==> src/rtl/multicycle_sequencer.sv <==
// -----------------------------------------------------------------------------
// multicycle_sequencer
//
// Purpose:
//    Control FSM for a multi-cycle RV32I datapath. Steps each instruction
//    through FETCH, DECODE, EXECUTE, optional MEM and optional WB. It owns the
//    instruction/data memory req/ack handshakes with timeout detection, and a
//    TRAP state that is left only through i_trap_clr.
//
// Parameters:
//    TIMEOUT_CYCLES : wait cycles allowed for an ack before trapping (1..255)
//    TO_W           : width of the timeout counter (>= clog2(TIMEOUT_CYCLES+1))
//
// Ports:
//    i_clk, i_rst_n        clock (rising edge), asynchronous active-low reset
//    i_run                 1 = keep executing, 0 = halt after current instr
//    o_imem_req/i_imem_ack instruction fetch handshake
//    o_ir_write            load instruction register (same cycle as imem ack)
//    i_branch_enable, i_mem_write_enable, i_reg_write_enable, i_mem_to_reg,
//    i_ill_instr           decoded control bits, held from DECODE to retire
//    i_alu_zero            ALU result == 0, selects branch target
//    o_dmem_req/o_dmem_we/i_dmem_ack  data memory handshake
//    o_reg_write           register-file write strobe
//    o_pc_write, o_pc_sel_branch      PC update and target select
//    o_retire              one-cycle pulse per completed instruction
//    o_halted              sequencer is idle
//    o_trap, o_trap_cause  trap flag and cause (01 imem, 10 illegal, 11 dmem)
//    i_trap_clr            leaves TRAP
//
// Optional feature (macro SEQ_PERF_CNT_EN):
//    Adds o_cycle_count (cycles spent outside IDLE and TRAP) and
//    o_instret_count (retired instructions). Both 32 bits, wrapping.
// -----------------------------------------------------------------------------
module multicycle_sequencer #(
   parameter int TIMEOUT_CYCLES = 15,
   parameter int TO_W           = 8
) (
   input  logic       i_clk,
   input  logic       i_rst_n,
   input  logic       i_run,
   output logic       o_imem_req,
   input  logic       i_imem_ack,
   output logic       o_ir_write,
   input  logic       i_branch_enable,
   input  logic       i_mem_write_enable,
   input  logic       i_reg_write_enable,
   input  logic       i_mem_to_reg,
   input  logic       i_ill_instr,
   input  logic       i_alu_zero,
   output logic       o_dmem_req,
   output logic       o_dmem_we,
   input  logic       i_dmem_ack,
   output logic       o_reg_write,
   output logic       o_pc_write,
   output logic       o_pc_sel_branch,
   output logic       o_retire,
   output logic       o_halted,
   output logic       o_trap,
   output logic [1:0] o_trap_cause,
   input  logic       i_trap_clr
`ifdef SEQ_PERF_CNT_EN
   ,
   output logic [31:0] o_cycle_count,
   output logic [31:0] o_instret_count
`endif
);

   typedef enum logic [2:0] {
      S_IDLE    = 3'd0,
      S_FETCH   = 3'd1,
      S_DECODE  = 3'd2,
      S_EXECUTE = 3'd3,
      S_MEM     = 3'd4,
      S_WB      = 3'd5,
      S_TRAP    = 3'd6
   } state_t;

   localparam logic [1:0] CAUSE_NONE = 2'b00;
   localparam logic [1:0] CAUSE_IMEM = 2'b01;
   localparam logic [1:0] CAUSE_ILL  = 2'b10;
   localparam logic [1:0] CAUSE_DMEM = 2'b11;

   // The counter holds the number of ack-less cycles already spent in the
   // current wait state, so the TIMEOUT_CYCLES-th cycle sees TIMEOUT_CYCLES-1.
   localparam logic [TO_W-1:0] TO_LAST = TO_W'(TIMEOUT_CYCLES - 1);

   state_t          r_state;
   logic [TO_W-1:0] r_to_cnt;
   logic [1:0]      r_trap_cause;
   logic            w_to_expired;
   logic            w_mem_op;

   assign w_to_expired = (r_to_cnt == TO_LAST);
   assign w_mem_op     = i_mem_write_enable | i_mem_to_reg;

   // -------------------------------------------------------------------------
   // State, timeout counter and trap cause. The counter is cleared by default
   // and only advances while staying in a wait state, so every state change
   // clears it.
   // -------------------------------------------------------------------------
   always_ff @(posedge i_clk or negedge i_rst_n) begin
      if (!i_rst_n) begin
         r_state      <= S_IDLE;
         r_to_cnt     <= '0;
         r_trap_cause <= CAUSE_NONE;
      end else begin
         r_to_cnt <= '0;
         case (r_state)
            S_IDLE: begin
               if (i_run) r_state <= S_FETCH;
            end
            S_FETCH: begin
               // An ack in the last allowed cycle wins over the timeout.
               if (i_imem_ack) begin
                  r_state <= S_DECODE;
               end else if (w_to_expired) begin
                  r_state      <= S_TRAP;
                  r_trap_cause <= CAUSE_IMEM;
               end else begin
                  r_to_cnt <= r_to_cnt + 1'b1;
               end
            end
            S_DECODE: begin
               if (i_ill_instr) begin
                  r_state      <= S_TRAP;
                  r_trap_cause <= CAUSE_ILL;
               end else begin
                  r_state <= S_EXECUTE;
               end
            end
            S_EXECUTE: begin
               if (i_branch_enable)         r_state <= i_run ? S_FETCH : S_IDLE;
               else if (w_mem_op)           r_state <= S_MEM;
               else if (i_reg_write_enable) r_state <= S_WB;
               else                         r_state <= i_run ? S_FETCH : S_IDLE;
            end
            S_MEM: begin
               if (i_dmem_ack) begin
                  if (i_mem_to_reg) r_state <= S_WB;
                  else              r_state <= i_run ? S_FETCH : S_IDLE;
               end else if (w_to_expired) begin
                  r_state      <= S_TRAP;
                  r_trap_cause <= CAUSE_DMEM;
               end else begin
                  r_to_cnt <= r_to_cnt + 1'b1;
               end
            end
            S_WB: begin
               r_state <= i_run ? S_FETCH : S_IDLE;
            end
            S_TRAP: begin
               if (i_trap_clr) begin
                  r_state      <= S_IDLE;
                  r_trap_cause <= CAUSE_NONE;
               end
            end
            default: begin
               r_state <= S_IDLE;
            end
         endcase
      end
   end

   // -------------------------------------------------------------------------
   // Moore outputs, decoded straight from the state so reset removes the
   // memory requests immediately.
   // -------------------------------------------------------------------------
   assign o_imem_req   = (r_state == S_FETCH);
   assign o_dmem_req   = (r_state == S_MEM);
   assign o_dmem_we    = (r_state == S_MEM) & i_mem_write_enable;
   assign o_halted     = (r_state == S_IDLE);
   assign o_trap       = (r_state == S_TRAP);
   assign o_trap_cause = r_trap_cause;

   // -------------------------------------------------------------------------
   // Mealy strobes. They depend on the ack/decoder inputs of the current
   // cycle so the datapath commits in the same cycle the FSM moves on.
   // -------------------------------------------------------------------------
   always_comb begin
      o_ir_write      = 1'b0;
      o_pc_write      = 1'b0;
      o_pc_sel_branch = 1'b0;
      o_reg_write     = 1'b0;
      o_retire        = 1'b0;
      case (r_state)
         S_FETCH: begin
            o_ir_write = i_imem_ack;
         end
         S_EXECUTE: begin
            if (i_branch_enable) begin
               o_pc_write      = 1'b1;
               o_pc_sel_branch = i_alu_zero;
               o_retire        = 1'b1;
            end else if (!w_mem_op && !i_reg_write_enable) begin
               o_pc_write = 1'b1;
               o_retire   = 1'b1;
            end
         end
         S_MEM: begin
            // Stores complete here; loads still have a WB cycle to go.
            if (i_dmem_ack && !i_mem_to_reg) begin
               o_pc_write = 1'b1;
               o_retire   = 1'b1;
            end
         end
         S_WB: begin
            o_reg_write = 1'b1;
            o_pc_write  = 1'b1;
            o_retire    = 1'b1;
         end
         default: begin
         end
      endcase
   end

`ifdef SEQ_PERF_CNT_EN
   // -------------------------------------------------------------------------
   // Performance counters; both wrap naturally at 32 bits.
   // -------------------------------------------------------------------------
   logic [31:0] r_cycle_count;
   logic [31:0] r_instret_count;

   always_ff @(posedge i_clk or negedge i_rst_n) begin
      if (!i_rst_n) begin
         r_cycle_count   <= '0;
         r_instret_count <= '0;
      end else begin
         if (r_state != S_IDLE && r_state != S_TRAP)
            r_cycle_count <= r_cycle_count + 32'd1;
         if (o_retire)
            r_instret_count <= r_instret_count + 32'd1;
      end
   end

   assign o_cycle_count   = r_cycle_count;
   assign o_instret_count = r_instret_count;
`endif

endmodule

==> config.mk <==
export PLATFORM = ihp-sg13g2
export DESIGN_NAME = multicycle_sequencer
export DESIGN_NICKNAME = d
export VERILOG_FILES = /design/src/rtl/multicycle_sequencer.sv
export SDC_FILE = /design/constraint.sdc
export NUM_CORES = 1
export LEC_CHECK = 0
export BUFFER_PORTS_ARGS = -buffer_cell sg13g2_buf_2
export CAP_MARGIN = 20
export CELL_PAD_IN_SITES_DETAIL_PLACEMENT = 0
export CELL_PAD_IN_SITES_GLOBAL_PLACEMENT = 1
export CORE_UTILIZATION = 30
export CTS_CLUSTER_DIAMETER = 40
export CTS_CLUSTER_SIZE = 4
export DETAILED_ROUTE_END_ITERATION = 12
export PLACE_DENSITY_LB_ADDON = 0.12
export SLEW_MARGIN = 5
export SYNTH_ARGS = -nofsm -noshare
export SYNTH_HDL_FRONTEND = slang
export SYNTH_SLANG_ARGS = --single-unit
export TNS_END_PERCENT = 30
==> constraint.sdc <==
create_clock -name i_clk -period 3 [get_ports i_clk]
set_clock_uncertainty 0.05 [all_clocks]
set_input_delay 0.3 -clock i_clk [delete_from_list [all_inputs] [get_ports i_clk]]
set_output_delay 0.3 -clock i_clk [all_outputs]
set_load 0.005 [all_outputs]
==> impl_metrics.tcl, run 1 <==
set metrics [dict create \
    die_x_um 109 \
    routedWlPerCell_um 24.8 \
    clkPwrFrac_pct 11.8 \
    drv_slew 0 \
    pwr-share-comb_pct 40.7 \
    cts_sinks 13 \
    critical_path.max_fanout 7 \
    swShare_pct 31.5 \
    cts_made_buffers 3 \
    clk_latency_ns 0.18 \
    p_seq_share_pct 47.6 \
    clockBufferDepth 2 \
    p_leak_nw 212 \
    cts.reportedPaths.clkPinSlew_ns 0.05 \
    first_iter_violations 16 \
    cp.arrival_ns 1.08 \
    grt_antenna_before_repair 0 \
    syn_nets 124 \
    vdd_ir_drop_max_mv 1.27 \
    clockRootBuffer "buf_4" \
    synth_area_per_cell_um2 14.5 \
    syn_to_final_growth_pct 16.0 \
    worst_slew_pin_slew_ns 0.221 \
    grt_overflow 0 \
    taps 0 \
    hold_buffers 0 \
    start_util_pct 31.0 \
    tns_ns 0 \
    viasPerCell 5.99 \
    setup_viol 0 \
    drtAntennaViolNets 0 \
    maxSlewHeadroom_pct 91.2 \
    status "finished, final reports clean" \
    tritoncts "built" \
    core_um2 5240 \
    hpwl_um 2790 \
    port_buffers 23 \
    grt_setup_unrepaired "no" \
    fin_crit_sh_pct 47.7 \
    ys_seq_elements 13 \
    drc 0 \
    power_density_nw_per_um2 354 \
    netlist_area_um2 1620 \
    worstPathRequired_ns 2.65 \
    crit_type "flip-flop to output port" \
    max_freq_ghz 0.699 \
    synth_top_area_cell "dfrbpq_1" \
    htreeDepth 1 \
    fanout_violations 0 \
    p_int_mw 0.456 \
    hold_viol_final 0 \
    end_kind "output port" \
    grt_max_degree 9 \
    drive_gt1_share_pct 22.1 \
    finalPower_mw 0.666 \
    cts_setup_buffers 0 \
    wirelength_um 3470 \
    io_pins 24 \
    grt_pass1_wl_um 5570 \
    r2r_slack_ns 1.86 \
    yosys_warnings 1 \
    grt_pass1_vias 924 \
    startpoint_type "flip-flop" \
    nFillCells 369 \
    ys_seq_area_share_pct 39.3 \
    die_y_um 109 \
    synth.area.top_cells "dfrbpq_1 (39%), nor2_1 (5.8%), nor2b_1 (5.6%)" \
    place.gp.congestion 0.521 \
    syn_inst 112 \
    dr.pass1.iters 3 \
    fp.dieArea_um2 11800 \
    yosysTopAreaCellShare_pct 39.3 \
    groute.usage.overall_pct 4.21 \
    rows 19 \
    nNetsFinal 153 \
    netlist-cell-type-count 30 \
    p_sw_mw 0.210 \
    worstHoldPathType "input pin to flip-flop" \
    fin_crit_ns 1.43 \
    via_count 838 \
    max_cap_violations 0 \
    n_antenna_cell 0 \
    cts_resized 0 \
]
synthesized netlist by cell type (all sizes together):
library cell and n:
nand3 4, nor3 3, and4 3, a22oi 3, nand2b 4, or2 2
o21ai 6, xor2 5, a221oi 3, nor2 14, nand4 4, xnor2 2
buf 5, or3 1, a21oi 7, nor2b 10, a21o 3, nor4 2
mux2 1, inv 7, nand2 4, dfrbpq 13, and2 2, and3 1
nand3b 3
cell families after synthesis:
family / synth area share, %
AND/OR/NAND/NOR: 34.1
AO/OA/AOI/OAI: 14.3
flip-flops: 39.3
buffers and inverters: 4.92
multiplexers: 1.12
XOR/XNOR: 6.26
layer usage:
metal	routed length (µm)	part of all wire [%]	track usage, %	up-vias
Metal1	-	-	-	458
Metal2	1680	48	9.76	377
Metal3	1780	51	7.37	3
Metal4	6	0.17	0	0
Metal5	0	0	0	-
sequential cells by signal, indices dropped and copies added, names as in the netlist:
name,count
r_to_cnt,8
r_state,3
o_trap_cause,2
through the flow:
step           instance area [µm²]  setup WS (ns)  utilization [%]  hold slack [ns]  std cells
3_5_place_dp                  1830           1.76             35.0            0.280        136
4_1_cts                       1880           1.57             35.9            0.241        140
6_report                      1880           1.57             35.9            0.249        140
3_3_place_gp                  1830           1.76             35.0            0.276        136
5_1_grt                       1880           1.47             35.9            0.251        140
2_1_floorplan                 1620           1.92                -            0.251        112
critical path: stages, from the launching register on:
cell      delay (ns)
dfrbpq_1        0.24
buf_1           0.16
nand2b_1        0.14
nor2_1          0.14
and3_1          0.15
buf_2           0.07
power by group through the flow:
stage          clock, mW  sequential (mW)  combinational [mW]
2_1_floorplan          0            0.312               0.188
3_3_place_gp           0            0.319               0.281
3_5_place_dp           0            0.321               0.273
4_1_cts           0.0827            0.317               0.274
5_1_grt           0.0874            0.322               0.307
6_report          0.0785            0.317               0.271
final cells by class:
class	instances	area (µm²)	area share, %
clock buffer	3	43.5	2.31
clock inverter	1	5.44	0.289
inverter	7	38.1	2.03
multi-input combinational	87	905	48.1
sequential	13	637	33.8
timing repair buffer	29	252	13.4
placed cells by master (no fill, tap or decap), drive strengths merged, types with 2 or more instances in the layout:
cell type   n
or2         2
dfrbpq     13
o21ai       6
inv         8
a22oi       3
buf        32
a21oi       7
xor2        5
a221oi      3
and4        3
nor2b      10
nand4       4
nor4        2
a21o        3
and2        2
nor2       14
nand2       4
nand3b      3
xnor2       2
nand2b      4
nor3        3
nand3       4
worst paths after layout:
kind | from | end | cells after the start
worst max-delay path | r_state[0] | o_pc_sel_branch | 5
worst min-delay path | i_trap_clr | o_trap_cause[1] | 2
worst max register to register | r_state[0] | r_to_cnt[1] | 5
worst min register to register | o_trap_cause[1] | o_trap_cause[1] | 2
max in group asynchronous | i_rst_n | r_to_cnt[3] | 2
min in group asynchronous | i_rst_n | o_trap_cause[1] | 1
(Power assumes the default switching activity.)
==> run 2, diff against run 1 <==
--- a/config.mk
+++ b/config.mk
@@ -5,6 +5,7 @@
 export SDC_FILE = /design/constraint.sdc
 export NUM_CORES = 1
 export LEC_CHECK = 0
+export ABC_AREA = 1
 export BUFFER_PORTS_ARGS = -buffer_cell sg13g2_buf_2
 export CAP_MARGIN = 20
 export CELL_PAD_IN_SITES_DETAIL_PLACEMENT = 0
==> constraint.sdc (replaced) <==
create_clock -name i_clk -period 1.3 [get_ports i_clk]
set_clock_uncertainty 0.05 [all_clocks]
set_input_delay 0.13 -clock i_clk [delete_from_list [all_inputs] [get_ports i_clk]]
set_output_delay 0.13 -clock i_clk [all_outputs]
set_load 0.005 [all_outputs]
==> run 2 against run 1 <==
Worst hold slack got worse by 0.12 ns. Non-clock buffer count fell by 2. Total power rose by 100%.
==> impl_metrics.tcl, run 2 <==
set metrics [dict create \
    synthFlopType "dfrbpq_1" \
    end_kind "output port" \
    r2r-start "r_state[0]" \
    startpoint_type "flip-flop" \
    synth.area.top_cells "dfrbpq_1 (42%), nand2_1 (10%), nor2_1 (8.6%)" \
    clkPwrFrac_pct 12.5 \
    synth_common_cells "nand2_1 (21), inv_1 (18), nor2_1 (18), dfrbpq_1 (13), o21ai_1 (10)" \
    metal3_usage_pct 6.36 \
    largest_reg_flops 8 \
    cts_resized 0 \
    drive_gt1_share_pct 26.0 \
    nNetsFinal 163 \
    critical_path.max_fanout 8 \
    yosysTopAreaCellShare_pct 41.8 \
    syn_nets 132 \
    grt_setup_unrepaired "no" \
    routedWlPerCell_um 20.2 \
    clockBufferDepth 2 \
    netlist_area_um2 1520 \
    reg2reg_depth 8 \
    fin_crit_ns 1.15 \
    wirelength_um 3040 \
    groute.usage.overall_pct 4.15 \
    wl_metal3_um 1350 \
    cp.arrival_ns 0.97 \
    n_antenna_cell 0 \
    syn_to_final_growth_pct 19.9 \
    cts_made_buffers 3 \
    start_util_pct 31.7 \
    grt_pass1_vias 879 \
    power_density_nw_per_um2 742 \
    ys_seq_elements 13 \
    synth_area_per_cell_um2 12.7 \
    dr.pass1.iters 4 \
    drv_slew 0 \
    r2r-end "r_to_cnt[3]" \
    swShare_pct 30.7 \
    drtAntennaViolNets 0 \
    grt_antenna_before_repair 0 \
    hold_buffers 0 \
    worstHoldPathType "input pin to flip-flop" \
    worstPathRequired_ns 1.12 \
    grt_pass1_wl_um 5050 \
    syn_inst 120 \
    hold_viol_final 0 \
    wl_metal4_um 6 \
    rows 18 \
    taps 0 \
    metal2_usage_pct 10.8 \
    maxSlewHeadroom_pct 90.7 \
    place.gp.congestion 0.501 \
    die_y_um 106 \
    io_pins 24 \
    cts_sinks 13 \
    grt_busiest_layer "Metal2" \
    port_buffers 23 \
    layout_common_cells "buf_2 (23), nand2_1 (21), inv_1 (19), nor2_1 (18), dfrbpq_1 (12)" \
    metal4_usage_pct 0 \
    status "finished, final reports clean" \
    top_register "r_to_cnt" \
    clockRootBuffer "buf_4" \
    cts.reportedPaths.clkPinSlew_ns 0.04 \
    finalPower_mw 1.35 \
    htreeDepth 1 \
    worst_slew_pin_slew_ns 0.234 \
    clk_latency_ns 0.17 \
    viasPerCell 5.59 \
    netlist-cell-type-count 20 \
    final_common_cell "buf_2" \
    synth_top_area_cell "dfrbpq_1" \
    p_leak_nw 190 \
    worstHoldStart "i_ill_instr" \
    pwr-share-comb_pct 32.7 \
    fanout_violations 0 \
    max_freq_ghz 0.872 \
    setup_viol 0 \
    grt_overflow 0 \
    nFillCells 331 \
    grt_max_degree 9 \
    crit_type "flip-flop to output port" \
    core_um2 4800 \
    hold_depth 3 \
    wl_metal2_um 1680 \
    fp.dieArea_um2 11300 \
    cts_setup_buffers 0 \
    r2r_slack_ns 0.20 \
    fin_hold_ws_ns 0.129 \
    max_cap_violations 0 \
    drc 0 \
    holdPathEnd "r_state[2]" \
    fin_crit_sh_pct 88.2 \
    p_int_mw 0.939 \
    yosys_warnings 1 \
    hpwl_um 2580 \
    ys_seq_area_share_pct 41.8 \
    first_iter_violations 52 \
    tritoncts "built" \
    tns_ns 0 \
    vdd_ir_drop_max_mv 9.32 \
    p_sw_mw 0.415 \
    via_count 839 \
    yosysMostFrequentCell "nand2_1" \
    p_seq_share_pct 54.8 \
    die_x_um 106 \
]
-- run 2: how the worst max path moves through the flow --
stage               startpoint              end  slack (ns)  cells past startpoint
floorplan           r_state[1]      r_to_cnt[1]        0.32                      5
global placement    r_state[1]  o_trap_cause[1]        0.16                      8
detailed placement  r_state[1]  o_trap_cause[1]        0.17                      8
CTS                 r_state[1]         o_retire        0.05                      5
global route        r_state[2]         o_retire        0.02                      5
finish              r_state[2]       o_pc_write        0.15                      5
-- run 2: logic make-up (layout without fill, tap and decap cells) --
family                 Yosys count  in the layout  synth area share [%]
AND/OR/NAND/NOR                 69             69                  39.3
buffers and inverters           22             52                  9.30
AO/OA/AOI/OAI                   16             16                  9.54
flip-flops                      13             13                  41.8
-- run 2: metrics by stage --
step / worst slack, ns / instances / utilization [%] / instance area (µm²)
floorplan: 0.317 / 120 / - / 1520
global placement: 0.161 / 146 / 36.5 / 1750
detailed placement: 0.170 / 146 / 36.5 / 1750
CTS: 0.0498 / 150 / 37.5 / 1800
global route: 0.0236 / 150 / 38.0 / 1830
finish: 0.153 / 150 / 38.0 / 1830
-- run 2: power by group through the flow --
stage / Combinational [mW] / Clock [mW] / Sequential [mW]
6_report: 0.443 / 0.169 / 0.742
5_1_grt: 0.509 / 0.190 / 0.753
4_1_cts: 0.443 / 0.179 / 0.734
3_5_place_dp: 0.441 / 0 / 0.742
3_3_place_gp: 0.447 / 0 / 0.740
2_1_floorplan: 0.267 / 0 / 0.732
-- run 2: area by class of cell --
class / instances / area (µm²) / area share, %
sequential: 13 / 639 / 35.0
multi-input combinational: 85 / 766 / 41.9
inverter: 21 / 134 / 7.36
clock inverter: 1 / 5.44 / 0.298
clock buffer: 3 / 43.5 / 2.39
timing repair buffer: 27 / 238 / 13.0
-- run 2: layer usage --
metal   share of wire [%]  vias to the layer above
Metal1                  -                      460
Metal4               0.20                        0
Metal5                  0                        -
Metal2                 55                      377
Metal3                 44                        2
-- run 2: worst max-delay path, cell delays in order (launching register included) --
cell and delay (ns):
dfrbpq_1 0.27, inv_1 0.12, nor3_2 0.13, a21oi_1 0.10
o21ai_1 0.07, buf_2 0.11
==> run 3, diff against run 2 <==
==> constraint.sdc (replaced) <==
create_clock -name i_clk -period 1.1 [get_ports i_clk]
set_clock_uncertainty 0.05 [all_clocks]
set_input_delay 0.165 -clock i_clk [delete_from_list [all_inputs] [get_ports i_clk]]
set_output_delay 0.165 -clock i_clk [all_outputs]
set_load 0.005 [all_outputs]
==> run 3 against run 2 <==
Utilization up 3.2 points. Global-route usage shrank 0.12 points. Total power grew 27%. Critical path depth unchanged. Routed wire length up 7.5%.
==> impl_metrics.tcl, run 3 (same netlist as run 2, synthesis figures left out) <==
set metrics [dict create \
    vdd_ir_drop_max_mv 8.97 \
    grt_setup_unrepaired "yes" \
    nNetsFinal 180 \
    routedWlPerCell_um 19.5 \
    wl_metal3_um 1400 \
    fin_hold_ws_ns 0.161 \
    reg2reg_depth 9 \
    final_common_cell "buf_2" \
    worstPathRequired_ns 0.88 \
    drtAntennaViolNets 0 \
    cts_made_buffers 3 \
    largest_reg_flops 8 \
    htreeDepth 1 \
    end_kind "output port" \
    grt_overflow 0 \
    grt_max_degree 9 \
    core_um2 4800 \
    p_leak_nw 184 \
    setup_viol 0 \
    hold_viol_final 0 \
    io_pins 24 \
    fanout_violations 0 \
    n_antenna_cell 0 \
    viasPerCell 5.30 \
    clockRootBuffer "buf_4" \
    maxSlewHeadroom_pct 89.2 \
    crit_type "flip-flop to output port" \
    clockBufferDepth 2 \
    max_cap_violations 0 \
    layout_common_cells "buf_2 (27), nand2_1 (20), nor2_1 (17), buf_1 (17), inv_1 (16)" \
    hold_buffers 0 \
    wl_metal4_um 140 \
    dr.pass1.iters 4 \
    nFillCells 316 \
    rows 18 \
    max_freq_ghz 0.926 \
    hold_depth 3 \
    die_y_um 106 \
    worstHoldPathType "input pin to flip-flop" \
    drive_gt1_share_pct 30.5 \
    power_density_nw_per_um2 868 \
    port_buffers 23 \
    wl_metal2_um 1730 \
    place.gp.congestion 0.495 \
    grt_pass1_wl_um 4980 \
    clk_latency_ns 0.17 \
    cts.reportedPaths.clkPinSlew_ns 0.04 \
    tritoncts "built" \
    groute.usage.overall_pct 4.03 \
    drc 0 \
    hpwl_um 2550 \
    via_count 885 \
    first_iter_violations 52 \
    fin_util_pct 41.2 \
    syn_to_final_growth_pct 30.0 \
    top_register "r_to_cnt" \
    fin_crit_sh_pct 98.2 \
    start_util_pct 31.7 \
    grt_pass1_vias 901 \
    fp.dieArea_um2 11300 \
    worst_slew_pin_slew_ns 0.272 \
    fin_crit_ns 1.08 \
    cp.arrival_ns 0.86 \
    status "finished, final reports clean" \
    wirelength_um 3260 \
    critical_path.max_fanout 7 \
    drv_slew 0 \
    taps 0 \
    cts_sinks 13 \
    startpoint_type "flip-flop" \
    die_x_um 106 \
    grt_antenna_before_repair 0 \
]
==> run 3: changes by cell type in the layout (fill, tap and decap cells not counted), sizes merged <==
| cell | previous run | this run |
|---|---|---|
| buf | 30 | 47 |
==> run 3: final timing paths <==
check	slack, ns	end	startpoint
worst min register to register	0.24	o_trap_cause[1]	o_trap_cause[1]
worst min-delay path	0.16	r_state[2]	i_ill_instr
min in group asynchronous	0.18	r_to_cnt[4]	i_rst_n
max in group asynchronous	0.62	r_state[2]	i_rst_n
worst max-delay path	0.02	o_trap	r_state[1]
worst max register to register	0.06	o_trap_cause[1]	r_state[1]
==> run 3: layout make-up <==
type | count | area, µm² | area share [%]
Multi-Input combinational cell | 85 | 780 | 39.4
Clock buffer | 3 | 43.5 | 2.20
Sequential cell | 13 | 642 | 32.4
Inverter | 21 | 140 | 7.06
Clock inverter | 1 | 5.44 | 0.275
Timing Repair Buffer | 44 | 368 | 18.6
==> run 3: repair_timing <==
item	CTS	global route
resized for setup	7	8
hold endpoints to repair	0	0
setup buffers	0	9
pin swaps	0	8
setup endpoints to repair	4	12
==> run 3: metrics by stage <==
stage	cell area, µm²	setup WS (ns)	TNS [ns]	power [mW]	std cells
4_1_cts	1890	0.00731	0	1.65	158
3_3_place_gp	1810	0.0275	0	1.43	154
2_1_floorplan	1520	0.117	0	1.18	120
5_1_grt	1980	-0.0473	-0.256	1.83	167
3_5_place_dp	1810	0.0243	0	1.42	154
6_report	1980	0.0201	0	1.72	167
==> run 3: worst max-delay path: stages (launching register included) <==
cell and delay (ns):
dfrbpq_2 0.25, buf_1 0.12, nand2_1 0.08, buf_1 0.10, nor2_1 0.06, buf_2 0.08
==> run 3: power breakdown <==
part | switching (mW) | internal [mW]
clock | 0.0958 | 0.103
sequential | 0.0829 | 0.796
combinational | 0.350 | 0.291
total | 0.529 | 1.19
==> run 3: metal layers <==
metal   GRT usage (%)  part of all wire [%]  vias to the layer above
Metal1              -                     -                      492
Metal4          0.218                   4.3                        0
Metal5              0                     0                        -
Metal3           6.43                    43                       22
Metal2           9.90                    53                      371
